<file path="config.mk">
export PLATFORM = asap7
export DESIGN_NAME = dma_priority
export DESIGN_NICKNAME = d
export VERILOG_FILES = /design/src/rtl/dma_priority.sv
export SDC_FILE = /design/constraint.sdc
export NUM_CORES = 1
export LEC_CHECK = 0
export ABC_AREA = 1
export BUFFER_PORTS_ARGS = -buffer_cell BUFx4_ASAP7_75t_R
export CAP_MARGIN = 40
export CORE_AREA = 0.5 0.5 7.9 8.1
export CORNER = TC
export CTS_CLUSTER_SIZE = 28
export DETAILED_ROUTE_END_ITERATION = 10
export DIE_AREA = 0 0 8.4 8.6
export HOLD_SLACK_MARGIN = 2.0
export PLACE_DENSITY = 0.84
export SKIP_LAST_GASP = 1
export SYNTH_ARGS = -nofsm -noshare
export SYNTH_HDL_FRONTEND = slang
export SYNTH_SLANG_ARGS = --single-unit
</file>
<file path="constraint.sdc">
# times in ps, capacitances in fF
create_clock -name CLK -period 370 [get_ports CLK]
set_clock_uncertainty 15 [all_clocks]
set_input_delay 55.5 -clock CLK [delete_from_list [all_inputs] [get_ports CLK]]
set_output_delay 55.5 -clock CLK [all_outputs]
set_load 0.5 [all_outputs]
</file>
<file path="src/rtl/dma_priority.sv">
// Channel priority and bus-request stage of an 8237A-style DMA controller.
// Synchronises DREQ, tracks mask/software requests, runs the HRQ/HLDA handshake and grants one channel.
module dma_priority #(
  parameter int NCH         = 4,
  parameter int SYNC_STAGES = 2
) (
  input  logic                       CLK,
  input  logic                       RESET,
  input  logic [NCH-1:0]             DREQ,
  input  logic                       HLDA,
  output logic                       HRQ,
  output logic [NCH-1:0]             DACK,
  input  logic                       cmd_disable,
  input  logic                       cmd_rot_pri,
  input  logic                       cmd_dreq_low,
  input  logic                       cmd_dack_high,
  input  logic                       mclr,
  input  logic                       mask_wr_single,
  input  logic                       mask_wr_all,
  input  logic [$clog2(NCH)-1:0]     mask_ch,
  input  logic                       mask_bit,
  input  logic [NCH-1:0]             mask_all,
  input  logic                       sreq_wr,
  input  logic [$clog2(NCH)-1:0]     sreq_ch,
  input  logic                       sreq_bit,
  input  logic [NCH-1:0]             autoinit,
  input  logic                       svc_done,
  input  logic                       tc,
  output logic                       svc_start,
  output logic [$clog2(NCH)-1:0]     active_ch,
  output logic [NCH-1:0]             mask_q,
  output logic [NCH-1:0]             req_q
);

  localparam int CW = $clog2(NCH);

  typedef enum logic [1:0] {S_IDLE, S_REQ, S_GRANT, S_SERVICE} state_t;

  state_t         state, state_nxt;
  logic           clr;
  logic [NCH-1:0] sync_q [SYNC_STAGES];
  logic [NCH-1:0] hw, pending;
  logic [NCH-1:0] mask_r, mask_nxt, sreq_r, sreq_nxt, req_r;
  logic [NCH-1:0] dack_oh, win_oh;
  logic [CW-1:0]  pri_ptr, active_r, win, base, idx;
  logic           found, req_any, grant_evt, done_evt;

  // mclr behaves exactly like RESET, so both feed one clear term.
  assign clr = RESET | mclr;

  // NOTE: every clocked block uses non-blocking assignments so all flops update from pre-edge values.
  always_ff @(posedge CLK) begin
    if (clr) begin
      for (int i = 0; i < SYNC_STAGES; i++) sync_q[i] <= '0;
    end else begin
      sync_q[0] <= DREQ;
      for (int i = 1; i < SYNC_STAGES; i++) sync_q[i] <= sync_q[i-1];
    end
  end

  assign hw        = sync_q[SYNC_STAGES-1] ^ {NCH{cmd_dreq_low}};
  assign pending   = (hw & ~mask_r) | sreq_r;
  assign req_any   = |pending;
  assign grant_evt = (state == S_REQ) && HLDA && req_any;
  assign done_evt  = (state == S_SERVICE) && HLDA && svc_done;

  // Scan from the highest-priority channel; rotation only moves the starting point.
  // NOTE: every variable gets a default at the top of a combinational block so no latch is inferred.
  always_comb begin
    win    = '0;
    win_oh = '0;
    found  = 1'b0;
    idx    = '0;
    base   = cmd_rot_pri ? pri_ptr : '0;
    for (int i = 0; i < NCH; i++) begin
      idx = CW'((int'(base) + i) % NCH);
      if (!found && pending[idx]) begin
        win   = idx;
        found = 1'b1;
      end
    end
    win_oh[win] = 1'b1;
  end

  // Register writes first, then the terminal-count update overrides its own bit.
  always_comb begin
    mask_nxt = mask_r;
    sreq_nxt = sreq_r;
    if (mask_wr_all)         mask_nxt = mask_all;
    else if (mask_wr_single) mask_nxt[mask_ch] = mask_bit;
    if (sreq_wr)             sreq_nxt[sreq_ch] = sreq_bit;
    if (done_evt && tc) begin
      sreq_nxt[active_r] = 1'b0;
      if (!autoinit[active_r]) mask_nxt[active_r] = 1'b1;
    end
  end

  always_ff @(posedge CLK) begin
    if (clr) state <= S_IDLE;
    else     state <= state_nxt;
  end

  always_comb begin
    state_nxt = state;
    case (state)
      S_IDLE:    if (req_any && !cmd_disable) state_nxt = S_REQ;
      S_REQ:     if (!req_any)                state_nxt = S_IDLE;
                 else if (HLDA)               state_nxt = S_GRANT;
      S_GRANT:   state_nxt = HLDA ? S_SERVICE : S_IDLE;
      S_SERVICE: if (!HLDA || svc_done)       state_nxt = S_IDLE;
      default:   state_nxt = S_IDLE;
    endcase
  end

  // NOTE: all control/status registers are cleared on reset; the mask comes up all ones (every channel masked).
  always_ff @(posedge CLK) begin
    if (clr) begin
      mask_r   <= '1;
      sreq_r   <= '0;
      req_r    <= '0;
      active_r <= '0;
      dack_oh  <= '0;
      pri_ptr  <= '0;
    end else begin
      mask_r <= mask_nxt;
      sreq_r <= sreq_nxt;
      req_r  <= pending;
      if (grant_evt) begin
        active_r <= win;
        dack_oh  <= win_oh;
      end else if (state_nxt == S_IDLE) begin
        dack_oh  <= '0;
      end
      if (done_evt) pri_ptr <= CW'((int'(active_r) + 1) % NCH);
    end
  end

  always_comb begin
    HRQ       = (state != S_IDLE);
    svc_start = (state == S_GRANT);
  end

  assign DACK      = cmd_dack_high ? dack_oh : ~dack_oh;
  assign active_ch = active_r;
  assign mask_q    = mask_r;
  assign req_q     = req_r;

endmodule

</file>
==> After elaboration in Yosys (flattened, before gate mapping) <==
Memories as Yosys holds them, arrays and structs flattened.
Cells that the tools add are included.
{ "word_totals": {"word_cells": 110, "in_bits": 31, "out_inout_bits": 16, "regBits": 22, "ramBits": 8, "n_memories": 1} }
{ "mem_list": {"columns": ["memory", "depth", "width", "rd", "rd_clocked_by_memory_dff", "write_ports", "line_no", "text"], "rows": [
  ["sync_q", 2, 4, 2, 0, 2, "41", "logic [NCH-1:0] sync_q [SYNC_STAGES];"]
]} }
{ "classes": {"bitwise": 11, "mux": 48, "n_addsub": 4, "reduce_logical": 24, "magnitude_cmp": 12, "n_eq_ne": 3} }
{ "ops": {"columns": ["operator", "n"], "rows": [
  ["two-way mux 4 bit", 11],
  ["less-than comparator 2 x 3 -> 1 bit, second input constant", 8],
  ["two-way mux 2 bit", 10],
  ["two-way mux 1 bit", 15],
  ["logical AND 1 bit", 13],
  ["inverter 4 bit", 3],
  ["binary-select mux 1 bit (select 2 bit)", 5],
  ["bitwise AND 4 bit", 2],
  ["bitwise mux 4 bit", 2],
  ["demux 1 bit (select 2 bit)", 4],
  ["greater-or-equal comparator 2 x 1 -> 1 bit, second input constant", 4],
  ["bitwise OR 4 bit", 2],
  ["case mux 2 bit (4 select lines)", 1],
  ["logical NOT 1 bit", 5],
  ["adder 2 x 1 -> 2 bit, second input constant", 2],
  ["adder 2 bit, second input constant", 2],
  ["equality test 2 bit, second input constant", 2],
  ["logical NOT 2 bit", 2],
  ["nonzero test 2 bit", 2],
  ["OR reduction 4 bit", 1],
  ["XOR 4 bit", 1],
  ["bitwise OR 1 bit", 3],
  ["equality test 2 x 1 -> 1 bit, second input constant", 1],
  ["logical OR 1 bit", 1]
]} }

==> Depth between registers and ports, before layout <==
Gate-level depths: netlist of the first run.
{ "logic_depth": {"depth_word": 20, "ltp_mapped": 13, "depth_no_buf": 12} }

==> Worst setup path after synthesis of the first run <==
No wires, ideal clock.
{ "synth_path": {"path_kind": "input port to flip-flop", "start": "in cmd_dreq_low", "end": "reg active_r[0], in the netlist active_ch[0]", "arrival_ps": 274.9, "required_ps": 334.7, "setup_slack_ps": 59.8, "stages": 12, "setup_ps": 20.3, "path_buffers": 1, "path_cell_list": "BUFx12f INVx4 OAI21x1 OAI21x1 NAND2x1 NAND2x2 NOR2x2 INVx4 NOR2x2 OAI21x1 NAND3x1 AND3x2"} }
{ "synth_via": {"elab_chain_len": 15, "word_cells_on_any_way": 26, "cone_classes": "mux: 15; bitwise: 3; reduce/logical: 8"} }
{ "synth_lines": {"columns": ["element", "line_no", "text"], "rows": [
  ["from (decl)", "15", "input logic cmd_dreq_low,"],
  ["XOR 4 bit (*)", "61", "assign hw = sync_q[SYNC_STAGES-1] ^ {NCH{cmd_dreq_low}};"],
  ["bitwise AND 4 bit (*)", "62", "assign pending = (hw & ~mask_r) | sreq_r;"],
  ["bitwise OR 4 bit (*)", "62", null],
  ["binary-select mux 1 bit (select 2 bit)", "77", "if (!found && pending[idx]) begin"],
  ["two-way mux 1 bit (not written as such)", "77", null],
  ["two-way mux 1 bit", "77", null],
  ["logical NOT 1 bit", "77", null],
  ["logical AND 1 bit", "77", null],
  ["two-way mux 1 bit", "77", null],
  ["logical NOT 1 bit", "77", null],
  ["logical AND 1 bit", "77", null],
  ["two-way mux 1 bit", "77", null],
  ["logical NOT 1 bit", "77", null],
  ["logical AND 1 bit", "77", null],
  ["two-way mux 2 bit", "77", null],
  ["to (signal assigned)", "129", "active_r <= win;"],
  ["to (decl)", "45", "logic [CW-1:0] pri_ptr, active_r, win, base, idx;"]
]} }
Every way passes the cells marked *; elsewhere a longest branch is shown, timed or not. The select of a mux whose other input is x is not followed.
A chain may end at the register's enable or synchronous reset.

==> Worst setup path in the final report of the first run <==
{ "layout_path": {"start": "reg pri_ptr[0]", "end": "reg active_r[0], in the netlist active_ch[0]"} }
{ "layout_via": {"elab_chain_len": 13, "word_cells_on_any_way": 25, "cone_classes": "add/sub: 3; mux: 16; reduce/logical: 6"} }
{ "layout_lines": {"columns": ["element", "line_no", "text"], "rows": [
  ["from (decl)", "45", null],
  ["from (signal assigned)", "134", "if (done_evt) pri_ptr <= CW'((int'(active_r) + 1) % NCH);"],
  ["two-way mux 2 bit (*)", "74", "base = cmd_rot_pri ? pri_ptr : '0;"],
  ["parallel branches: the longest is 11 deep, another holds adder 2 x 1 -> 2 bit", null, null],
  ["two-way mux 2 bit (*)", "77", null]
]} }
Every way passes the cells marked *. The select of a mux whose other input is x is not followed.

==> results by group, run 1 <==
Outcome
  • Status: finished, final reports clean

Placed design
  • Detailed Place HPWL: 411 microns
  • PortBufs: 46
  • Gpl congestion: 0.528
  • Post-Place Cells: 341

Synth
  • Seq/Total Area, Yosys: 0.294
  • Syn_area_per_cell: 0.123 sq um
  • Warnings from Yosys: 1
  • Seq cells post-synth: 30
  • Synth Net Count: 273
  • Post-synthesis cell type count: 32
  • Synth Instances: 242
  • Post-Syn Area: 29.7 sq um

Timing
  • Setup TNS: 0 ps
  • Final Cycle Share: 0.917
  • Min Tclk post-route: 339 ps
  • Final hold violations: 0
  • Peak Freq: 2.95 GHz
  • Worst-Margin Slew: 140 ps
  • Max-Slew Margin vs Limit: 0.564
  • RSZ-0062 raised after global routing: no
  • Final setup viols: 0
  • Slew Viols, Final: 0

Power
  • Sequential Power Share: 0.402
  • VDD IR max: 2360 uV
  • Logic pwr share: 0.170
  • Psw: 59.2 uW
  • PwrDens: 6650 nW/um^2
  • Power Internal: 187 uW
  • Clk pwr share: 0.428
  • Switch share: 0.241
  • Pleak: 0.0349 uW

Cells and area
  • Most common cell after layout, fill and taps aside: BUFx4
  • Fin util: 0.666
  • Area growth syn-to-layout: 24.4%
  • Most frequent cells in the layout: BUFx4 (46), INVx1 (31), DFFHQNx1 (30)
  • # diodes: 0
  • Share of layout cells above drive strength 1: 0.362
  • Nets: 323
  • Post-Layout Cell Count: 349

Clock tree
  • TritonCTS clock tree: built
  • Cts repair resizes: 0
  • Worst-skew pair later-pin latency: 52 ps
  • Clock transition at path regs: 34 ps
  • Hold_buf cts: 0
  • CTS Sinks: 30
  • Clock Path Buffers: 2
  • H-tree level count: 2
  • Root Driver: BUFx2
  • Setup Buffers After CTS: 0
  • Num CTS Buffers: 5

Setup path
  • Worst Path Arrival: 365 ps
  • Worst endpoint required time: 396 ps
  • Setup crit end kind: flip-flop
  • Critical-path maximum fanout: 9
  • Crit Path Category: reg2reg
  • Critical path startpoint category: flip-flop

Drt
  • M3 WL: 249 microns
  • Routed vias/inst: 5.99
  • Length of routed M4 wiring: 36 microns
  • Routed wire length: 487 microns
  • Post-route ant nets: 0
  • M2 wire length: 188 microns
  • Vias: 2089
  • Routed len/inst: 1.40 microns
  • # DRC: 0
  • First-pass DRT Iterations: 2
  • Drt initial violations: 23
  • Top routing layer in use: M5

Die
  • Die W: 8.40 microns
  • Row Count: 28
  • Die Y: 8.60 microns
  • # IOs: 47
  • Total Die Area: 72.2 sq um
  • Core Region: 55.5 sq um
  • Initial Utilization: 0.536

Job
  • Number of max-cap violations: 0

Hold path
  • Worst hold path class: in2reg

Global routing
  • Remaining global-route overflow: 0
  • First-pass GRT wire length: 842 microns
  • Largest net degree at the start of global routing: 18
  • Total global routing track utilization: 0.0914
  • Vias in the first global route: 2063
-- logic make-up after synthesis --
kind of cell	share of synthesized area
compound gates	0.243
xor+xnor	0.0608
buf+inv	0.0809
flops	0.294
simple gates	0.322
-- per-stage QoR --
step	setup slack (ps)	instance area (sq um)	hold WS [ps]	total power, uW
final	30.7	37.0	9.93	246
after global placement	19.3	35.7	34.3	145
after global routing	22.5	37.0	6.23	251
after floorplan	59.8	29.7	33.9	130
after CTS	34.1	37.0	9.06	247
after detailed placement	15.6	35.7	34.8	145
-- power groups by stage --
| stage | Clock (uW) | Combinational, uW | Sequential, uW |
|---|---|---|---|
| final | 105 | 41.9 | 98.8 |
| after CTS | 106 | 42.1 | 98.8 |
| after detailed placement | 0 | 42.0 | 103 |
| after global routing | 109 | 43.8 | 98.9 |
| after floorplan | 0 | 27.6 | 103 |
| after global placement | 0 | 41.8 | 103 |
-- worst paths after layout --
path | startpoint | to | slack (ps) | cells after the start
max | pri_ptr[0] | active_ch[0] | 31 | 10
min | DREQ[2] | sync_q[0][2] | 10 | 2
max reg2reg | pri_ptr[0] | active_ch[0] | 31 | 10
min reg2reg | sync_q[0][3] | sync_q[0][7] | 34 | 1
-- state kept, by name, indices dropped and copies added (netlist names) --
register,count
active_ch,2
sreq_r,4
dack_oh,4
sync_q,8
state,2
mask_q,4
req_q,4
pri_ptr,2
-- metal layers --
| metal | GRT usage | vias to the layer above |
|---|---|---|
| M6 | 0 | 0 |
| M4 | 0.0297 | 29 |
| M3 | 0.187 | 91 |
| M1 | - | 887 |
| M2 | 0.198 | 1082 |
| M5 | 0.0286 | 0 |
| M7 | 0 | - |
-- worst max-delay path, stage by stage, from the launching register on --
cell      delay (ps)
DFFHQNx1          71
NOR2x2            27
BUFx3             35
NAND2x1           30
NAND2x2           14
NOR2x2            24
INVx4             15
NOR2x2            15
OAI21x1           16
NAND3x1           27
AND3x2            35
-- cell usage after synthesis (all sizes together) --
cell type | number | area share
OA21 | 7 | 0.024
OA211 | 4 | 0.016
BUF | 5 | 0.019
XOR2 | 7 | 0.039
OR3 | 8 | 0.024
AOI21 | 16 | 0.063
NAND2 | 28 | 0.10
NOR2 | 25 | 0.079
DFFHQN | 30 | 0.29
AND2 | 9 | 0.026
INV | 38 | 0.062
AOI211 | 2 | 0.012
OAI21 | 20 | 0.078
NAND3 | 4 | 0.026
XNOR2 | 4 | 0.022
AO221 | 3 | 0.015
AO21 | 12 | 0.035
NOR3 | 2 | 0.011
AND4 | 2 | 0.0069
OR4 | 1 | 0.0039
AND3 | 15 | 0.045
-- cell type report --
| class | instances | area, sq um |
|---|---|---|
| Timing Repair Buffer | 48 | 4.87 |
| Multi-Input combinational cell | 169 | 18.6 |
| Tap cell | 56 | 1.63 |
| Sequential cell | 30 | 8.75 |
| Fill cell | 309 | 18.5 |
| Clock inverter | 1 | 0.0729 |
| Inverter | 38 | 1.84 |
| Clock buffer | 7 | 1.24 |
Power figures use the tool's default switching activity.
==> inputs of run 2 (changes only) <==
- CORE_AREA: 0.5 0.5 7.9 8.1 -> 0.5 0.5 8.4 8.6
- DIE_AREA: 0 0 8.4 8.6 -> 0 0 8.9 9.1
- GPL_TIMING_DRIVEN: unset -> 0
- PLACE_DENSITY: 0.84 -> 0.78
- clock period: 370 -> 310 ps (I/O delays scaled with it)
==> run 2 against run 1 <==
The run now ends with negative setup slack unresolved. Final cell count increased by 6.3%. Via count grew 3.6%. Global-route usage shrank 0.48 points. Clock power decreased by 36%. First-iteration DRC count is 26% higher. Register-to-register slack worse by 35 ps. Core utilization decreased by 4.0 points. Critical endpoint unchanged. Die area grew 12%. Combinational power increased by 34%. Setup slack lost 35 ps.
==> results by group, run 2 (same netlist as run 1, synthesis figures left out) <==
Drt
  • First-pass DRT Iterations: 4
  • Post-route ant nets: 0
  • Routed len/inst: 1.41 microns
  • Routed wire length: 522 microns
  • Routed vias/inst: 5.84
  • Drt initial violations: 29
  • # DRC: 0
  • Vias: 2165

Clock tree
  • Clock Path Buffers: 2
  • H-tree level count: 2
  • Clock transition at path regs: 33 ps
  • Root Driver: BUFx2
  • TritonCTS clock tree: built
  • Worst-skew pair later-pin latency: 51 ps
  • CTS Sinks: 30
  • Num CTS Buffers: 5

Cells and area
  • # diodes: 0
  • Fin util: 0.626
  • Most frequent cells in the layout: BUFx4 (45), INVx1 (31), DFFHQNx1 (30)
  • Share of layout cells above drive strength 1: 0.406
  • Layout fillers: 311
  • Area of the multi-input gates: 18.6 sq um
  • Largest Register: sync_q
  • Most common cell after layout, fill and taps aside: BUFx4
  • Area growth syn-to-layout: 29.1%
  • Seq. cell area: 8.75 sq um
  • Max reg flops: 8
  • Nets: 343
  • Post-route cell area: 38.4 sq um

Timing
  • Slew Viols, Final: 0
  • Max-Slew Margin vs Limit: 0.738
  • Peak Freq: 3.19 GHz
  • Final hold violations: 0
  • Min Tclk post-route: 314 ps
  • WHS: 11.5 ps
  • Worst-Margin Slew: 83.9 ps
  • Final Cycle Share: 1.01
  • RSZ-0062 raised after global routing: yes
  • Final Worst Setup Slack: -3.92 ps
  • Final setup viols: 5

Global routing
  • Vias in the first global route: 2061
  • Remaining global-route overflow: 0
  • Total global routing track utilization: 0.0866
  • First-pass GRT wire length: 870 microns
  • Largest net degree at the start of global routing: 11

Placed design
  • Placed Area: 36.0 sq um
  • PortBufs: 45
  • Gpl congestion: 0.513
  • Detailed Place HPWL: 417 microns

Die
  • # IOs: 47
  • Die Y: 9.10 microns
  • Total Die Area: 81.0 sq um
  • Row Count: 29
  • Die W: 8.90 microns
  • Core Region: 61.3 sq um
  • Initial Utilization: 0.485

Power
  • VDD IR max: 1550 uV
  • Tot Pwr: 241 uW
  • PwrDens: 6280 nW/um^2
  • Pleak: 0.0375 uW

Setup path
  • Bufs and invs on worst path: 1
  • Worst Path Arrival: 337 ps
  • Critical path startpoint category: flip-flop
  • Crit Path Category: reg2reg
  • CP peak stage delay: 67 ps
  • Critical-path cell list: BUFx3 > XNOR2x2 > NAND2x1 > AOI21x1 > OAI21x1 > NAND2x1 > NOR2x1 > OAI21x1 > NAND3x1 > AND3x2
  • Critical-path maximum fanout: 3
  • Setup crit end kind: flip-flop
  • Worst endpoint required time: 333 ps
  • Critical Path Slowest Stage Cell: DFFHQNx1
  • CP top delay family: simple AND/OR/NAND/NOR gates

Outcome
  • Failing checks: negative setup slack
  • Status: finished, violations left

Hold path
  • Worst hold path class: in2reg

Job
  • Number of max-cap violations: 0
-- run 2: cell count changes in the layout (fill, tap and decap cells not counted), sizes merged --
cell and delta:
BUF +19, INV +1
-- run 2: layer usage --
layer | up-vias | GRT usage | wire, microns | share of wire
M1 | 926 | - | - | -
M2 | 1111 | 0.194 | 212 | 0.41
M3 | 105 | 0.177 | 262 | 0.50
M4 | 23 | 0.0185 | 30 | 0.057
M5 | 0 | 0.0293 | 16 | 0.031
M6 | 0 | 0 | 0 | 0
M7 | - | 0 | 0 | 0
-- run 2: what timing repair did --
| action | CTS | global route |
|---|---|---|
| resized for setup | 3 | 0 |
| setup endpoints to repair | 6 | 6 |
| pin swaps | 16 | 7 |
| hold endpoints to repair | 0 | 4 |
| setup buffers | 11 | 3 |
| hold buffers | 0 | 4 |
| gates cloned | 0 | 0 |
-- run 2: worst paths after layout --
| check | start | end | slack [ps] | cells after the start |
|---|---|---|---|---|
| worst min-delay path | sreq_bit | sreq_r[0] | 12 | 3 |
| worst max-delay path | sync_q[0][7] | active_ch[0] | -4 | 10 |
| worst min register to register | sync_q[0][0] | sync_q[0][4] | 29 | 1 |
| worst max register to register | sync_q[0][7] | active_ch[0] | -4 | 10 |
-- run 2: area by class of cell --
class                      instances  area share
multi-input combinational        169       0.486
tap                               58      0.0441
sequential                        30       0.228
timing repair buffer              63       0.162
clock buffer                       6      0.0125
clock inverter                     2     0.00380
inverter                          38      0.0482
buffer                             5      0.0156
-- run 2: worst reg2reg max path, stage delays in order, from the launching register on --
cell and delay, ps:
DFFHQNx1 67, BUFx3 24, XNOR2x2 34, NAND2x1 16
AOI21x1 15, OAI21x1 18, NAND2x1 19, NOR2x1 19
OAI21x1 18, NAND3x1 26, AND3x2 31
-- run 2: where the power goes --
| group | switching [uW] | internal (uW) | total [uW] |
|---|---|---|---|
| Clock | 42.0 | 24.9 | 66.9 |
| Sequential | 1.82 | 116 | 118 |
| Combinational | 26.3 | 29.8 | 56.1 |
-- run 2: metrics by stage --
stage,setup TNS (ps),setup slack (ps),instances
after floorplan,0,0.242,242
after global placement,-120,-28.8,345
after detailed placement,-117,-29.9,345
after CTS,-0.108,-0.108,364
after global routing,-78.0,-15.0,371
final,-14.9,-3.92,371
==> inputs of run 3 (changes only) <==
--- a/config.mk
+++ b/config.mk
@@ -9,12 +9,12 @@
 export BUFFER_PORTS_ARGS = -buffer_cell BUFx4_ASAP7_75t_R
 export CAP_MARGIN = 40
-export CORE_AREA = 0.5 0.5 8.4 8.6
+export CORE_AREA = 0.5 0.5 7.7 7.9
 export CORNER = TC
 export CTS_CLUSTER_SIZE = 28
 export DETAILED_ROUTE_END_ITERATION = 10
-export DIE_AREA = 0 0 8.9 9.1
+export DIE_AREA = 0 0 8.2 8.4
 export GPL_TIMING_DRIVEN = 0
 export HOLD_SLACK_MARGIN = 2.0
-export PLACE_DENSITY = 0.78
+export PLACE_DENSITY = 0.88
 export SKIP_LAST_GASP = 1
 export SYNTH_ARGS = -nofsm -noshare
==> constraint.sdc (replaced) <==
# times in ps, capacitances in fF
create_clock -name CLK -period 370 [get_ports CLK]
set_clock_uncertainty 15 [all_clocks]
set_input_delay 55.5 -clock CLK [delete_from_list [all_inputs] [get_ports CLK]]
set_output_delay 55.5 -clock CLK [all_outputs]
set_load 2 [all_outputs]
==> run 3 against run 2 <==
The run now ends clean. Die area decreased by 15%. Final area decreased by 3.0%. Setup slack improved by 47 ps. Core utilization increased by 9.0 points. Sequential power decreased by 16%. Total power increased by 2.7%. Maximum frequency decreased by 4.1%. Via count decreased by 0.83%. Register-to-register slack improved by 47 ps. Global-route usage increased by 1.4 points. Critical path type unchanged. Critical endpoint unchanged. Largest cell class unchanged. Largest power group is now the clock network.
==> results by group, run 3 (same netlist as run 1, synthesis figures left out) <==
Clock tree
  • Worst-skew pair later-pin latency: 51 ps
  • Clock Path Buffers: 2
  • Num CTS Buffers: 5
  • Root Driver: BUFx2
  • Hold_buf cts: 0
  • TritonCTS clock tree: built
  • CTS Sinks: 30
  • H-tree level count: 2
  • Clock transition at path regs: 32 ps
  • Setup Buffers After CTS: 0
  • Cts repair resizes: 0

Setup path
  • Critical-path maximum fanout: 10
  • Crit Path Category: reg2reg
  • Worst endpoint required time: 395 ps
  • Critical path startpoint category: flip-flop
  • Setup crit end kind: flip-flop
  • Worst Path Arrival: 352 ps

Die
  • Die W: 8.20 microns
  • Die Y: 8.40 microns
  • Total Die Area: 68.9 sq um
  • # IOs: 47
  • Core Region: 52.0 sq um
  • Initial Utilization: 0.572
  • Row Count: 27

Drt
  • Routed vias/inst: 6.15
  • Routed len/inst: 1.46 microns
  • M2 wire length: 191 microns
  • Post-route ant nets: 0
  • Length of routed M4 wiring: 35 microns
  • M3 WL: 263 microns
  • Drt initial violations: 34
  • # DRC: 0
  • First-pass DRT Iterations: 2
  • Vias: 2147
  • Routed wire length: 509 microns

Power
  • PwrDens: 6650 nW/um^2
  • VDD IR max: 2860 uV
  • Pleak: 0.0354 uW

Placed design
  • Gpl congestion: 0.519
  • PortBufs: 45
  • Post-Place Cells: 341
  • Detailed Place HPWL: 430 microns
  • Dpl ws: 22.9 ps

Cells and area
  • Max reg flops: 8
  • Most frequent cells in the layout: BUFx4 (45), INVx1 (31), DFFHQNx1 (30)
  • Seq. cell area: 8.75 sq um
  • Nets: 325
  • Largest Register: sync_q
  • Fin util: 0.716
  • # diodes: 0
  • Layout fillers: 260
  • Area of the multi-input gates: 18.6 sq um
  • Share of layout cells above drive strength 1: 0.366
  • Most common cell after layout, fill and taps aside: BUFx4
  • Area growth syn-to-layout: 25.1%
  • Post-Layout Cell Count: 349

Global routing
  • Total global routing track utilization: 0.100
  • First-pass GRT wire length: 884 microns
  • Vias in the first global route: 2177
  • Remaining global-route overflow: 0
  • Largest net degree at the start of global routing: 12

Timing
  • Peak Freq: 3.05 GHz
  • Worst-Margin Slew: 81.5 ps
  • Final Worst Setup Slack: 42.6 ps
  • Max-Slew Margin vs Limit: 0.745
  • Final hold violations: 0
  • WHS: 11.7 ps
  • Slew Viols, Final: 0
  • Final Cycle Share: 0.885
  • Setup TNS: 0 ps
  • Final setup viols: 0
  • Min Tclk post-route: 327 ps
  • RSZ-0062 raised after global routing: no

Outcome
  • Status: finished, final reports clean

Job
  • Number of max-cap violations: 0

Hold path
  • Worst hold path class: in2reg
[run 3: changes by cell type in the layout (fill, tap and decap cells not counted)]
cell,change
BUFx2,-4
BUFx24,+2
BUFx3,-11
BUFx4f,-2
BUFx6f,-2
INVx2,+1
INVx3,-2
NOR2x1,+1
NOR2x2,-1
[run 3: power by group]
| part | leakage, uW | total [uW] | internal (uW) | switching, uW |
|---|---|---|---|---|
| logic | 0.0269 | 43.7 | 21.7 | 21.9 |
| registers | 0.00659 | 98.8 | 97.2 | 1.58 |
| clock network | 0.00185 | 105 | 68.3 | 36.7 |
| total | 0.0354 | 248 | 187 | 60.3 |
[run 3: worst paths after layout]
check	end	slack, ps	cells past startpoint	from
hold / removal	sync_q[0][1]	12	2	DREQ[1]
setup / recovery	active_ch[0]	43	10	pri_ptr[0]
hold reg to reg	sync_q[0][6]	34	1	sync_q[0][2]
setup reg to reg	active_ch[0]	43	10	pri_ptr[0]
[run 3: area by class of cell]
| class | count | area share |
|---|---|---|
| Clock inverter | 1 | 0.00196 |
| Timing Repair Buffer | 45 | 0.123 |
| Sequential cell | 30 | 0.235 |
| Tap cell | 54 | 0.0423 |
| Inverter | 38 | 0.0494 |
| Multi-Input combinational cell | 169 | 0.499 |
| Buffer | 5 | 0.0153 |
| Clock buffer | 7 | 0.0333 |
[run 3: critical path, stage by stage, from the launching register on]
cell	delay [ps]
DFFHQNx1	70
NOR2x2	24
BUFx3	36
NAND2x2	24
NAND2x2	13
NOR2x2	24
INVx4	15
NOR2x2	15
OAI21x1	15
NAND3x1	28
AND3x2	35
[run 3: routing by layer]
layer  GRT usage  up-vias  share of wire
M7             0        -              0
M3         0.216      101           0.52
M2         0.210     1129           0.38
M6             0        0              0
M4        0.0241       25          0.069
M5        0.0348        0          0.035
M1             -      892              -
[run 3: stage by stage]
step                      total power [uW]  area, sq um
final                                  248         37.2
after global routing                   253         37.2
after CTS                              248         37.2
after detailed placement               147         35.9
after global placement                 146         35.9
after floorplan                        131         29.7
